File: config.mk
export PLATFORM = asap7
export DESIGN_NAME = wb_result_stage
export DESIGN_NICKNAME = d
export VERILOG_FILES = /design/src/rtl/wb_pkg.sv /design/src/rtl/wb_merge.sv /design/src/rtl/wb_result_stage.sv
export SDC_FILE = /design/constraint.sdc
export NUM_CORES = 1
export LEC_CHECK = 0
export BUFFER_PORTS_ARGS = -buffer_cell BUFx4_ASAP7_75t_R
export CAP_MARGIN = 20
export CORE_MARGIN = 1
export CORE_UTILIZATION = 35
export CORNER = BC
export DETAILED_ROUTE_END_ITERATION = 8
export PLACE_DENSITY_LB_ADDON = 0.25
export SLEW_MARGIN = 20
export SYNTH_ARGS = -nofsm -noshare
export SYNTH_HDL_FRONTEND = slang
export SYNTH_HIERARCHICAL = 1
export SYNTH_MINIMUM_KEEP_SIZE = 0
export SYNTH_SLANG_ARGS = --single-unit
File: constraint.sdc
# times in ps, capacitances in fF
create_clock -name iClk -period 520 [get_ports iClk]
set_input_delay 26 -clock iClk [delete_from_list [all_inputs] [get_ports iClk]]
set_output_delay 26 -clock iClk [all_outputs]
set_load 1 [all_outputs]
File: src/rtl/wb_pkg.sv
// Shared constants and state encoding for the writeback result stage.
package wb_pkg;

  localparam int unsigned DATA_W       = 32;
  localparam int unsigned REG_AW       = 4;
  localparam int unsigned LINK_REG     = 15;
  localparam int unsigned LOAD_TIMEOUT = 15;

  // LLW/LHW immediate lives in the low half of the ALU result.
  // LLW replaces the low half of the old value, LHW replaces the high half.
  localparam int unsigned HALF_W  = DATA_W / 2;
  localparam int unsigned IMM_LSB = 0;

  typedef enum logic {
    ST_IDLE     = 1'b0,
    ST_WAIT_MEM = 1'b1
  } wbState_e;

endpackage

File: src/rtl/wb_merge.sv
// Combinational writeback data/address select: CALL > LLW > LHW > ALU result.
// Feeds both the registered write port and the forwarding path.
module wb_merge #(
  parameter int unsigned DATA_W   = wb_pkg::DATA_W,
  parameter int unsigned REG_AW   = wb_pkg::REG_AW,
  parameter int unsigned LINK_REG = wb_pkg::LINK_REG
) (
  input  logic [DATA_W-1:0] aluResult,
  input  logic [DATA_W-1:0] oldReg,
  input  logic [DATA_W-1:0] pc,
  input  logic [REG_AW-1:0] destReg,
  input  logic              wbEn,
  input  logic              llwCmd,
  input  logic              lhwCmd,
  input  logic              callCmd,
  output logic [DATA_W-1:0] data,
  output logic [REG_AW-1:0] addr,
  output logic              we
);
  import wb_pkg::*;

  logic [HALF_W-1:0] imm;

  assign imm = aluResult[IMM_LSB +: HALF_W];

  always_comb begin
    data = aluResult;
    addr = destReg;
    // Register 0 is never written by ordinary ops.
    we   = wbEn && (destReg != '0);
    if (callCmd) begin
      data = pc + DATA_W'(1);
      addr = REG_AW'(LINK_REG);
      we   = 1'b1;
    end else if (llwCmd) begin
      data = {oldReg[DATA_W-1:HALF_W], imm};
    end else if (lhwCmd) begin
      data = {imm, oldReg[HALF_W-1:0]};
    end
  end

endmodule

File: src/rtl/wb_result_stage.sv
// Writeback result stage: one register-file write per accepted op, LOAD waits for memory.
// Optional zero-latency bypass outputs enabled by defining WB_FORWARD_EN.
module wb_result_stage #(
  parameter int unsigned DATA_W       = wb_pkg::DATA_W,
  parameter int unsigned REG_AW       = wb_pkg::REG_AW,
  parameter int unsigned LINK_REG     = wb_pkg::LINK_REG,
  parameter int unsigned LOAD_TIMEOUT = wb_pkg::LOAD_TIMEOUT
) (
  input  logic              iClk,
  input  logic              iReset,
  input  logic              iValid,
  output logic              oReady,
  input  logic [DATA_W-1:0] iAluResult,
  input  logic [DATA_W-1:0] iOldReg,
  input  logic [REG_AW-1:0] iDestReg,
  input  logic              iWbEn,
  input  logic              iLoadCmd,
  input  logic              iLlwCmd,
  input  logic              iLhwCmd,
  input  logic              iCallCmd,
  input  logic [DATA_W-1:0] iPc,
  input  logic              iMemValid,
  input  logic [DATA_W-1:0] iMemData,
  output logic              oRegWe,
  output logic [REG_AW-1:0] oRegAddr,
  output logic [DATA_W-1:0] oRegData,
  output logic              oLoadTimeout,
  output logic              oFwdValid,
  output logic [REG_AW-1:0] oFwdReg,
  output logic [DATA_W-1:0] oFwdData
);
  import wb_pkg::*;

  localparam int unsigned CNT_W = $clog2(LOAD_TIMEOUT + 1);

  wbState_e          state;
  logic [CNT_W-1:0]  count;
  logic [REG_AW-1:0] loadReg;
  logic              loadWbEn;
  logic              loadWe;
  logic              accept;
  logic [DATA_W-1:0] mergeData;
  logic [REG_AW-1:0] mergeAddr;
  logic              mergeWe;

  assign oReady = (state == ST_IDLE);
  assign accept = iValid && oReady;
  assign loadWe = loadWbEn && (loadReg != '0);

  wb_merge #(
    .DATA_W   (DATA_W),
    .REG_AW   (REG_AW),
    .LINK_REG (LINK_REG)
  ) uMerge (
    .aluResult (iAluResult),
    .oldReg    (iOldReg),
    .pc        (iPc),
    .destReg   (iDestReg),
    .wbEn      (iWbEn),
    .llwCmd    (iLlwCmd),
    .lhwCmd    (iLhwCmd),
    .callCmd   (iCallCmd),
    .data      (mergeData),
    .addr      (mergeAddr),
    .we        (mergeWe)
  );

  always_ff @(posedge iClk or posedge iReset) begin
    if (iReset) begin
      state        <= ST_IDLE;
      count        <= '0;
      loadReg      <= '0;
      loadWbEn     <= 1'b0;
      oRegWe       <= 1'b0;
      oRegAddr     <= '0;
      oRegData     <= '0;
      oLoadTimeout <= 1'b0;
    end else begin
      oRegWe <= 1'b0;
      case (state)
        ST_IDLE: begin
          if (accept) begin
            if (iLoadCmd) begin
              loadReg  <= iDestReg;
              loadWbEn <= iWbEn;
              count    <= '0;
              state    <= ST_WAIT_MEM;
            end else if (mergeWe) begin
              oRegWe   <= 1'b1;
              oRegAddr <= mergeAddr;
              oRegData <= mergeData;
            end
          end
        end
        ST_WAIT_MEM: begin
          // Data arriving on the timeout cycle still completes the load.
          if (iMemValid) begin
            state <= ST_IDLE;
            if (loadWe) begin
              oRegWe   <= 1'b1;
              oRegAddr <= loadReg;
              oRegData <= iMemData;
            end
          end else if (count == CNT_W'(LOAD_TIMEOUT)) begin
            oLoadTimeout <= 1'b1;
            state        <= ST_IDLE;
          end else begin
            count <= count + CNT_W'(1);
          end
        end
        default: state <= ST_IDLE;
      endcase
    end
  end

`ifdef WB_FORWARD_EN
  // Mirrors what the write port will present on the following cycle.
  always_comb begin
    oFwdValid = 1'b0;
    oFwdReg   = '0;
    oFwdData  = '0;
    if (state == ST_IDLE) begin
      if (accept && !iLoadCmd && mergeWe) begin
        oFwdValid = 1'b1;
        oFwdReg   = mergeAddr;
        oFwdData  = mergeData;
      end
    end else if (iMemValid && loadWe) begin
      oFwdValid = 1'b1;
      oFwdReg   = loadReg;
      oFwdData  = iMemData;
    end
  end
`else
  assign oFwdValid = 1'b0;
  assign oFwdReg   = '0;
  assign oFwdData  = '0;
`endif

endmodule

# Yosys cells after proc, flatten, opt, wreduce, memory -nomap -nowiden
# Cells that the tools add are included.
[totals]
ff_bits = 48
inputBits = 141
word_cells = 63
[classes]
addsub = 2
eq_ne = 9
mux = 33
bitwise = 2
reduce_logical = 9
[ops]
columns = ["op", "n"]
rows = [
  ["$mux W32", 8],
  ["$pmux W32 S2", 1],
  ["$mux W4", 10],
  ["$add A32 B1 Y32 const B", 1],
  ["$pmux W4 S2", 2],
  ["$mux W1", 10],
  ["$ne A2 B1 Y1 const B", 4],
  ["$ne A2 B2 Y1 const B", 4],
  ["$reduce_bool A4 Y1", 2],
  ["$reduce_and A3 Y1", 2],
  ["$reduce_and A5 Y1", 1],
  ["$add A4 B1 Y4 const B", 1],
  ["$eq A4 B4 Y1 const B", 1],
  ["$pmux W1 S2", 2],
  ["$reduce_and A4 Y1", 1],
  ["$logic_and A1 B1 Y1", 3],
  ["$not A1 Y1", 2],
]

# Logic depth before layout (Yosys ltp)
# Gate-level depths: netlist of the first run.
[logic_depth]
ltp_word = 7
ltp_mapped = 10
depth_no_buf = 6

# Hierarchy
# The synthesis of the first run kept the hierarchy.
[by_module_without_submodules]
columns = ["module", "n_inst", "cells_per_inst", "area_each_um2", "seq_area_each_um2"]
rows = [
  ["wb_result_stage", 1, 294, 40.357, 18.196],
  ["wb_merge", 1, 284, 29.160, 0.000],
]

# Worst setup path after synthesis of the first run
# OpenSTA, ideal clock, no wires.
[synth_timing]
path_type = "input to register"
from = "in iCallCmd"
to = "reg oRegAddr[0]"
setup_time_ps = 14.6
arrival_time_ps = 208.2
t_required_ps = 505.4
slack_ps = 297.2
stages = 10
path_buffers = 5
path_cell_list = "BUFx2 -> BUFx2 -> BUFx2 -> AO21x1 -> INVx1 -> OR3x1 -> BUFx2 -> NAND2x2 -> BUFx6f -> OA21x2"
[synth_via]
elab_cells_between_ends = 8
[synth_rtl]
columns = ["item", "line", "text"]
rows = [
  ["start: declaration", "wb_result_stage.sv:20", "input logic iCallCmd,"],
  ["$mux W1", "wb_merge.sv:31", "if (callCmd) begin"],
  ["net mergeWe", "wb_result_stage.sv:44", "logic mergeWe;"],
  ["$ne A2 B1 Y1 (no line)", "--", ""],
  ["$reduce_and A5 Y1 (no line)", "--", ""],
  ["end signal: assignment", "wb_result_stage.sv:90", "oRegAddr <= mergeAddr;"],
  ["end signal: assignment", "wb_result_stage.sv:101", "oRegAddr <= loadReg;"],
  ["end: declaration", "wb_result_stage.sv:25", "output logic [REG_AW-1:0] oRegAddr,"],
]
# The timed path passes the listed nets, and every way through them passes these cells. The select of a mux whose other input is x is not followed.
# A chain may end at the register's enable or synchronous reset.

# Worst setup path after layout of the first run
[layout_timing]
from = "in iLlwCmd"
to = "reg oRegData[14]"
[layout_via]
elab_chain_len = 6
[layout_rtl]
columns = ["item", "line", "text"]
rows = [
  ["start: declaration", "wb_result_stage.sv:18", "input logic iLlwCmd,"],
  ["$mux W32", "wb_merge.sv:35", "end else if (llwCmd) begin"],
  ["$mux W32", "wb_merge.sv:31", ""],
  ["net mergeData[14]", "wb_result_stage.sv:42", "logic [DATA_W-1:0] mergeData;"],
  ["$mux W32", "wb_result_stage.sv:88", "end else if (mergeWe) begin"],
  ["$mux W32", "wb_result_stage.sv:83", "if (iLoadCmd) begin"],
  ["$mux W32", "wb_result_stage.sv:82", "if (accept) begin"],
  ["$pmux W32 S2", "wb_result_stage.sv:80", "case (state)"],
  ["end signal: assignment", "wb_result_stage.sv:91", "oRegData <= mergeData;"],
  ["end signal: assignment", "wb_result_stage.sv:102", "oRegData <= iMemData;"],
  ["end: declaration", "wb_result_stage.sv:26", "output logic [DATA_W-1:0] oRegData,"],
]
# The timed path passes the listed nets, and every way through them passes these cells. The select of a mux whose other input is x is not followed.

==> results.md, run 1 <==
* Hold path depth at 2
* # H-tree levels at 2
* Hold/Removal Path Class: primary input to flip-flop
* Slew HR at between 30% and 40%
* Sink Count at 48
* Endpoint type of the worst setup path: flip-flop
* Die ar. at 259 um2
* IO Pins at approximately 220
* CTS root buf: BUFx4
* Largest net degree at the start of global routing at 52
* Final Cycle Share at approximately 55%
* Post-CTS sizing at 0
* Max VDD drop at 1640 uV
* Ratio of cells with drive above 1 in the final layout at a little under half
* Antenna Cells at 0
* Nets@finish at around 920
* Total number of yosys warnings at 33
* Reg-to-reg startpoint: state
* Die Width at between 15 and 20 um
* Power Dens Cells at around 6800 nW/um2
* Status: completed
* WP data arrival at 315 ps
* Total Wirelength at 2.14 mm
* DR pass1 iterations at 4
* Setup slack, reg-to-reg at 245 ps
* Post-synth cell types at 34
* Die Ht at 16.1 um
* Fmax at roughly 3.5 GHz
* Reg-to-reg critical path endpoint: oRegAddr[2]
* Clk buf depth at 2
* DR vias at between 6000 and 7000
* First-pass GRT wire length at ~3.2 mm
* Synth area leader: DFFASRHQNx1
* GRT Total Usage at under 10%
* Req. time, crit path at between 500 and 600 ps
* Yosys reg bits at 48
* Worst-Margin Slew at ~200 ps
* Synth top area share at 26.2%
* Drt wl/cell at 2.44 um
* Via density at 7.21
* Overflow after GRT at 0
* Setup ws final at about 240 ps
* Initial Util at a little over a third
* Worst-skew pair later-pin latency at approximately 44 ps
* Crit Path Max Fanout at 34
* Setup Buffers After CTS at 0
* Clk slew on worst S/H paths at ~21 ps
* Setup tns final at 0 ps
* GPL Wtd Cong at between 0.6 and 0.7
* Synthesized cell area at between 60 and 70 um2
* I/O Buffers at 179
* Final Slew Violations at 0
* Setup CP Type: primary input to flip-flop
* Detail Route Antenna Nets at 0
* CP startpoint kind: primary input
* Hold Path Origin: iDestReg[3]
* # rows at just over 50
* CORE AREA at 193 um2
* Dpl ws at about 200 ps
* Asr flop ratio synth at 100%
* Vias in the first global route at roughly 5800
* Final min period at 284 ps
* Syn Inst Count at 578
* Setup-failing EPs final at 0
* Worst r2r path cells at 5
* Final Hold Viols at 0
* Drt initial violations at roughly 250
* Number of remaining DRC errors at 0
* Dpl hpwl at 1.70 mm
* Syn-to-layout area delta at 28.2%
* Total power at ~0.00060 W
* Leakage at 49.4 nW
* Clk_skew at 3.19 ps
* Area contributors post-synth: DFFASRHQNx1 (26%), AND2x2 (8.3%), AO221x1 (8.0%), BUFx2 (7.1%), OA21x2 (6.5%)
* WHS at approximately 2.2 ps
* Max-cap violation count at 0
* CTS tree: done
* Hold Buf Count CTS at 1
* Unrepaired setup endpoints after global routing: false
* Synth Area per Inst at about 0.12 um2
* TritonCTS buffer count at 5
* Synth Flop Type: DFFASRHQNx1
* WHS Endpoint: loadReg[3]
* Post-synthesis sequential area ratio at approximately a quarter
==> cells by family after synthesis <==
kind of cell    share of synthesized area [%]
flops                                    26.2
simple gates                             26.6
xor+xnor                                 3.23
other cells                             0.126
compound gates                           30.3
buf+inv                                  13.6
==> critical path: stages <==
cell      delay (ps)
BUFx4             22
INVx1             64
NAND2x1           98
AOI211x1          38
AOI21x1           16
AO221x1           23
OA21x2            16
==> state kept, by name, summed over array words and instances (netlist names) <==
| signal | cells |
|---|---|
| loadReg | 4 |
| loadWbEn | 1 |
| count | 4 |
| oRegData | 32 |
| oRegAddr | 4 |
| state | 1 |
| oLoadTimeout | 1 |
| oRegWe | 1 |
==> layer usage <==
layer	global-route usage [%]	wire [um]
M2	22.0	791
M5	3.13	99
M7	0	0
M3	18.9	984
M6	0	0
M4	3.39	265
==> worst max path at each step <==
stage          startpoint            to  slack (ps)  cells after the start
2_1_floorplan    iCallCmd   oRegAddr[0]         297                     10
3_3_place_gp      iLlwCmd  oRegData[13]         205                      7
3_5_place_dp      iLlwCmd  oRegData[13]         197                      7
4_1_cts           iLlwCmd  oRegData[13]         244                      7
5_1_grt           iLlwCmd  oRegData[13]         226                      7
6_report          iLlwCmd  oRegData[14]         236                      7
==> Yosys cell counts (all sizes together), types with 3 or more instances <==
| cell | count |
|---|---|
| OR4 | 3 |
| AND3 | 28 |
| AO221 | 38 |
| AND4 | 37 |
| INV | 64 |
| XOR2 | 4 |
| XNOR2 | 10 |
| OR3 | 11 |
| OR2 | 17 |
| OA211 | 13 |
| NAND3 | 5 |
| AOI211 | 21 |
| AND5 | 7 |
| AOI21 | 13 |
| AND2 | 66 |
| NAND2 | 14 |
| BUF | 80 |
| DFFASRHQN | 48 |
| NOR2 | 8 |
| OAI21 | 4 |
| OA21 | 44 |
| AO21 | 36 |
==> per-stage QoR <==
step                      cells  instance area, um2  utilization (%)
after floorplan             661                73.1                -
after global placement      866                88.1             45.6
after detailed placement    866                88.1             45.6
after CTS                   874                89.0             46.0
after global routing        876                89.1             46.1
final                       876                89.1             46.1
==> power by group <==
| group | internal (W) | switching, W | leakage [nW] |
|---|---|---|---|
| registers | 0.000191 | 0.0000195 | 5.80 |
| logic | 0.000181 | 0.000129 | 43.0 |
| clock network | 0.0000374 | 0.0000464 | 0.674 |
==> layout by cell type, fill, tap and decap left out <==
cell type and count:
AND2x2 66, AND3x1 28, AND4x1 36, AND4x2 1, AND5x1 7, AO211x2 1, AO21x1 36, AO221x1 38
AO22x1 1, AO32x1 1, AOI211x1 21, AOI21x1 13, BUFx12 1, BUFx2 3, BUFx3 4, BUFx4 184
DFFASRHQNx1 48, INVx1 64, INVx4 1, NAND2x1 13, NAND2x2 1, NAND3x1 5, NOR2x1 8, OA211x2 13
OA21x2 44, OA31x2 1, OAI21x1 4, OR2x2 17, OR3x1 11, OR4x1 3, OR5x1 1, TIEHIx1 48
TIELOx1 37, XNOR2x2 10, XOR2x2 4
==> layout make-up <==
type | count | area [um2]
tap | 102 | 2.97
fill | 1052 | 104
inverter | 64 | 2.80
clock inverter | 1 | 0.0875
sequential | 48 | 18.2
multi-input combinational | 384 | 41.8
timing repair buffer | 186 | 18.8
clock buffer | 6 | 0.744
tie | 85 | 3.72
Note: power is estimated with default switching activity, not from simulation.
==> inputs of run 2 (changes only) <==
clock period = 240 ps   (was 520 ps; I/O delays follow)
==> results.md, run 2 (synthesized netlist as in run 1, its figures left out) <==
* Status: completed
* Setup ws final at between 30 and 40 ps
* Hold/Removal Path Class: primary input to asynchronous set/reset pin
* Clk slew on worst S/H paths at 20 ps
* Post-place instance area at ~90 um2
* Drt initial violations at between 200 and 250
* Clock group share of total power at a little over an eighth
* Largest net degree at the start of global routing at between 40 and 50
* Initial Util at approximately 36%
* Leakage at between 50 and 60 nW
* WL M2 at ~730 um
* Dpl hpwl at roughly 1.7 mm
* Power share of the combinational group at about half
* Antenna Cells at 0
* Detail Route Antenna Nets at 0
* Clk buf depth at 2
* Internal power at between 0.0008 and 0.0009 W
* Worst-skew pair later-pin latency at between 40 and 50 ps
* M4 wire length at 302 um
* Die ar. at roughly 260 um2
* Max VDD drop at roughly 4600 uV
* Setup tns final at 0 ps
* Unrepaired setup endpoints after global routing: false
* WP data arrival at between 200 and 250 ps
* Total power at between 0.001 and 0.0015 W
* Slew HR at a little under two thirds
* Filler instances at ~1100
* Setup-failing EPs final at 0
* Crit Path Max Fanout at 23
* Max reg flops at 32
* I/O Buffers at approximately 180
* Setup CP Type: flip-flop to flip-flop
* # rows at 51
* Most flop-heavy register: oRegData
* Dpl ws at ~25 ps
* DR pass1 iterations at 4
* # H-tree levels at 2
* Register area at approximately 18 um2
* P_sw at around 0.00042 W
* Via density at 7.14
* Clk_skew at between 3 and 4 ps
* Sink Count at 48
* Drt wl/cell at roughly 2.3 um
* Overflow after GRT at 0
* Die Width at around 16 um
* Share of power burned in registers at 34.9%
* Fmax at 4.97 GHz
* Final Hold Viols at 0
* Commonest non-fill, non-tap cells in the layout: BUFx4 (184), AND2x2 (66), INVx1 (64)
* Sw Share at 32.0%
* Endpoint type of the worst setup path: flip-flop
* IO Pins at roughly 220
* Setup Buffers After CTS at 0
* Syn-to-layout area delta at 31.4%
* Design area at between 90 and 100 um2
* Max-cap violation count at 0
* Final min period at approximately 200 ps
* CTS root buf: BUFx4
* Power Dens Cells at ~14000 nW/um2
* Worst-Margin Slew at approximately 120 ps
* Ratio of cells with drive above 1 in the final layout at between 40% and 50%
* Total Wirelength at around 2.1 mm
* Final Slew Violations at 0
* DR vias at between 6000 and 7000
* First-pass GRT wire length at approximately 3.2 mm
* CORE AREA at ~190 um2
* GRT Total Usage at a little under a tenth
* GPL Wtd Cong at just under 0.6
* CTS tree: done
* M3 wire length at around 940 um
* CP startpoint kind: flip-flop
* Req. time, crit path at roughly 270 ps
* Commonest non-fill, non-tap cell in the layout: BUFx4
* TritonCTS buffer count at 5
* Die Ht at ~16 um
* Final Cycle Share at 83.8%
* Vias in the first global route at a little over 6000
* Number of remaining DRC errors at 0
* Nets@finish at roughly 940
* Multi-input logic area at roughly 42 um2
-- run 2: cell count changes in the layout (fill, tap and decap cells not counted) --
cell / change
BUFx12: -1
BUFx2: +11
BUFx3: +10
BUFx6f: +4
BUFx8: +1
-- run 2: final timing paths --
check                                   from      endpoint  slack, ps  cells past startpoint
worst max-delay path              loadReg[1]  oRegData[24]         39                      5
worst min-delay path                  iReset  oRegData[22]          3                      3
worst max register to register    loadReg[1]  oRegData[24]         39                      5
worst min register to register  oLoadTimeout  oLoadTimeout         38                      1
max in group asynchronous             iReset   oRegData[9]        207                      3
min in group iClk                iMemData[3]   oRegData[3]          8                      4
-- run 2: repair_timing --
action                                 in CTS  in global routing
gates resized for setup                     0                  0
endpoints found under the hold margin       8                  0
hold buffers                               13                  0
-- run 2: layer usage --
metal | vias to the layer above | part of all wire [%] | global-route usage, %
M1 | 2378 | - | -
M2 | 3339 | 35 | 21.8
M3 | 591 | 45 | 17.9
M4 | 121 | 14 | 4.13
M5 | 0 | 5.4 | 3.20
M6 | 0 | 0 | 0
M7 | - | 0 | 0
-- run 2: final cells by class --
type | count | share of cell area (%)
multi-input combinational | 384 | 45.7
tie | 85 | 4.07
tap | 102 | 3.26
sequential | 48 | 19.9
timing repair buffer | 210 | 23.0
clock buffer | 7 | 0.830
clock inverter | 1 | 0.0958
inverter | 64 | 3.06
-- run 2: worst max-delay path, stage by stage, from the launching register on --
cell         delay, ps
DFFASRHQNx1         53
AND4x1              18
OR4x1               33
NAND2x2             27
BUFx6f              25
OA21x2              21
-- run 2: power by group through the flow --
stage	clock [W]	sequential, W	combinational [W]
floorplan	0	0.000461	0.000408
global placement	0	0.000464	0.000668
detailed placement	0	0.000465	0.000671
CTS	0.000177	0.000456	0.000679
global route	0.000183	0.000460	0.000707
finish	0.000174	0.000455	0.000676
-- run 2: stage by stage --
stage	utilization, %	cells	hold slack (ps)
4_1_cts	47.2	901	5.50
3_3_place_gp	46.3	880	35.1
6_report	47.2	901	2.90
3_5_place_dp	46.3	880	35.5
5_1_grt	47.2	901	5.88
2_1_floorplan	-	661	16.9
==> inputs of run 3 (changes only) <==
clock period = 175 ps   (was 240 ps; I/O delays follow)
==> results.md, run 3 (synthesized netlist as in run 1, its figures left out) <==
* # H-tree levels at 2
* WHS Endpoint: oRegData[5]
* Setup slack, reg-to-reg at 1 ps
* Drt initial violations at between 150 and 200
* Leakage at 58.2 nW
* Final Cycle Share at between 90% and 100%
* Clk buf depth at 2
* Detail Route Antenna Nets at 0
* Ratio of cells with drive above 1 in the final layout at approximately half
* Hold/Removal Path Class: primary input to flip-flop
* Most flop-heavy register: oRegData
* Final Hold Viols at 0
* Clk slew on worst S/H paths at ~21 ps
* Max reg flops at 32
* Fmax at 5.75 GHz
* GRT Total Usage at just under 10%
* Worst-skew pair later-pin latency at 43 ps
* GPL Wtd Cong at 0.572
* TritonCTS buffer count at 5
* Initial Util at a little over a third
* Sink Count at 48
* CORE AREA at roughly 190 um2
* Final min period at around 170 ps
* Status: completed
* # rows at 51
* Overflow after GRT at 0
* Antenna Cells at 0
* WP data arrival at approximately 200 ps
* CTS tree: done
* CTS root buf: BUFx4
* Via density at about 7
* IO Pins at around 220
* Max VDD drop at about 5600 uV
* Crit Path Max Fanout at 12
* Syn-to-layout area delta at 41.5%
* Design area at ~100 um2
* Dpl hpwl at between 1.5 and 2 mm
* Drt wl/cell at ~2.2 um
* Req. time, crit path at approximately 200 ps
* CP startpoint kind: flip-flop
* Register area at ~18 um2
* Placed insts at roughly 940
* Die ar. at around 260 um2
* Worst-Margin Slew at between 70 and 80 ps
* Reg-to-reg critical path endpoint: oRegData[21]
* Nets@finish at 1009
* Final Slew Violations at 0
* Slew HR at 77.6%
* Multi-input logic area at about 42 um2
* Endpoint type of the worst setup path: flip-flop
* Setup CP Type: flip-flop to flip-flop
* Hold path depth at 4
* Commonest non-fill, non-tap cells in the layout: BUFx4 (184), BUFx3 (67), AND2x2 (66)
* Clk_skew at between 2 and 3 ps
* DR pass1 iterations at 5
* DR vias at between 6000 and 7000
* Post-place instance area at around 96 um2
* I/O Buffers at ~180
* Largest net degree at the start of global routing at 37
* Max-cap violation count at 0
* Total Wirelength at about 2.2 mm
* Setup-failing EPs final at 0
* Die Width at around 16 um
* First-pass GRT wire length at 3.30 mm
* Hold Path Origin: iMemData[5]
* Setup tns final at 0 ps
* Commonest non-fill, non-tap cell in the layout: BUFx4
* Vias in the first global route at 6364
* Unrepaired setup endpoints after global routing: true
* Fin cells at 970
* Worst r2r path cells at 5
* Reg-to-reg startpoint: loadReg[2]
* Filler instances at 1052
* Die Ht at about 16 um
* Power Dens Cells at around 19000 nW/um2
* Number of remaining DRC errors at 0
-- run 3: cell types whose count changed in the layout (fill, tap and decap cells not counted), sizes merged --
cell,previous run,this run
BUF,217,287
INV,65,64
-- run 3: worst max-delay path by stage --
stage,startpoint,to,slack (ps),depth (start not counted)
after global routing,loadReg[2],oRegData[31],-0.5,5
after CTS,state,oRegData[4],-1,6
final,loadReg[2],oRegData[21],1,5
after floorplan,state,oRegAddr[0],-6,6
after detailed placement,iPc[2],oRegData[28],-34,9
after global placement,iPc[2],oRegData[28],-33,9
-- run 3: layout make-up --
| type | count | share of cell area [%] |
|---|---|---|
| clock buffer | 7 | 0.874 |
| inverter | 64 | 2.86 |
| multi-input combinational | 384 | 42.5 |
| sequential | 48 | 18.5 |
| tap | 102 | 3.02 |
| tie | 85 | 3.78 |
| timing repair buffer | 280 | 28.5 |
-- run 3: repair_timing --
item | CTS | global route
setup buffers | 0 | 4
gates resized for setup | 1 | 8
pin swaps | 0 | 3
endpoints found under the hold margin | 15 | 1
hold buffers | 14 | 1
gates cloned | 0 | 1
setup endpoints to repair | 9 | 35
-- run 3: through the flow --
step / util [%] / setup slack (ps) / hold WS (ps) / power, W
after floorplan: - / -6.14 / 13.6 / 0.00119
after global placement: 49.5 / -32.7 / 29.5 / 0.00162
after detailed placement: 49.5 / -34.2 / 29.9 / 0.00163
after CTS: 50.5 / -1.33 / 0.492 / 0.00188
after global routing: 50.9 / -0.493 / 3.21 / 0.00195
final: 50.9 / 1.14 / 4.40 / 0.00189
-- run 3: per-layer routing --
| metal | global-route usage, % | wire length [um] | part of all wire, % | up-vias |
|---|---|---|---|---|
| M1 | - | - | - | 2517 |
| M2 | 22.1 | 783 | 36 | 3522 |
| M3 | 19.6 | 1030 | 47 | 521 |
| M4 | 3.00 | 233 | 11 | 133 |
| M5 | 3.86 | 128 | 5.9 | 0 |
| M6 | 0 | 0 | 0 | 0 |
| M7 | 0 | 0 | 0 | - |
-- run 3: worst max-delay path, stage by stage (launching register included) --
cell         delay [ps]
DFFASRHQNx1          46
AND4x1               17
OR4x2                40
NAND2x2              18
BUFx6f               19
OA21x2               18
-- run 3: power breakdown --
group | total (W) | switching [W] | internal (W) | leakage [nW]
combinational | 0.00102 | 0.000413 | 0.000609 | 51.7
clock | 0.000251 | 0.000131 | 0.000120 | 0.685
sequential | 0.000613 | 0.0000458 | 0.000567 | 5.80
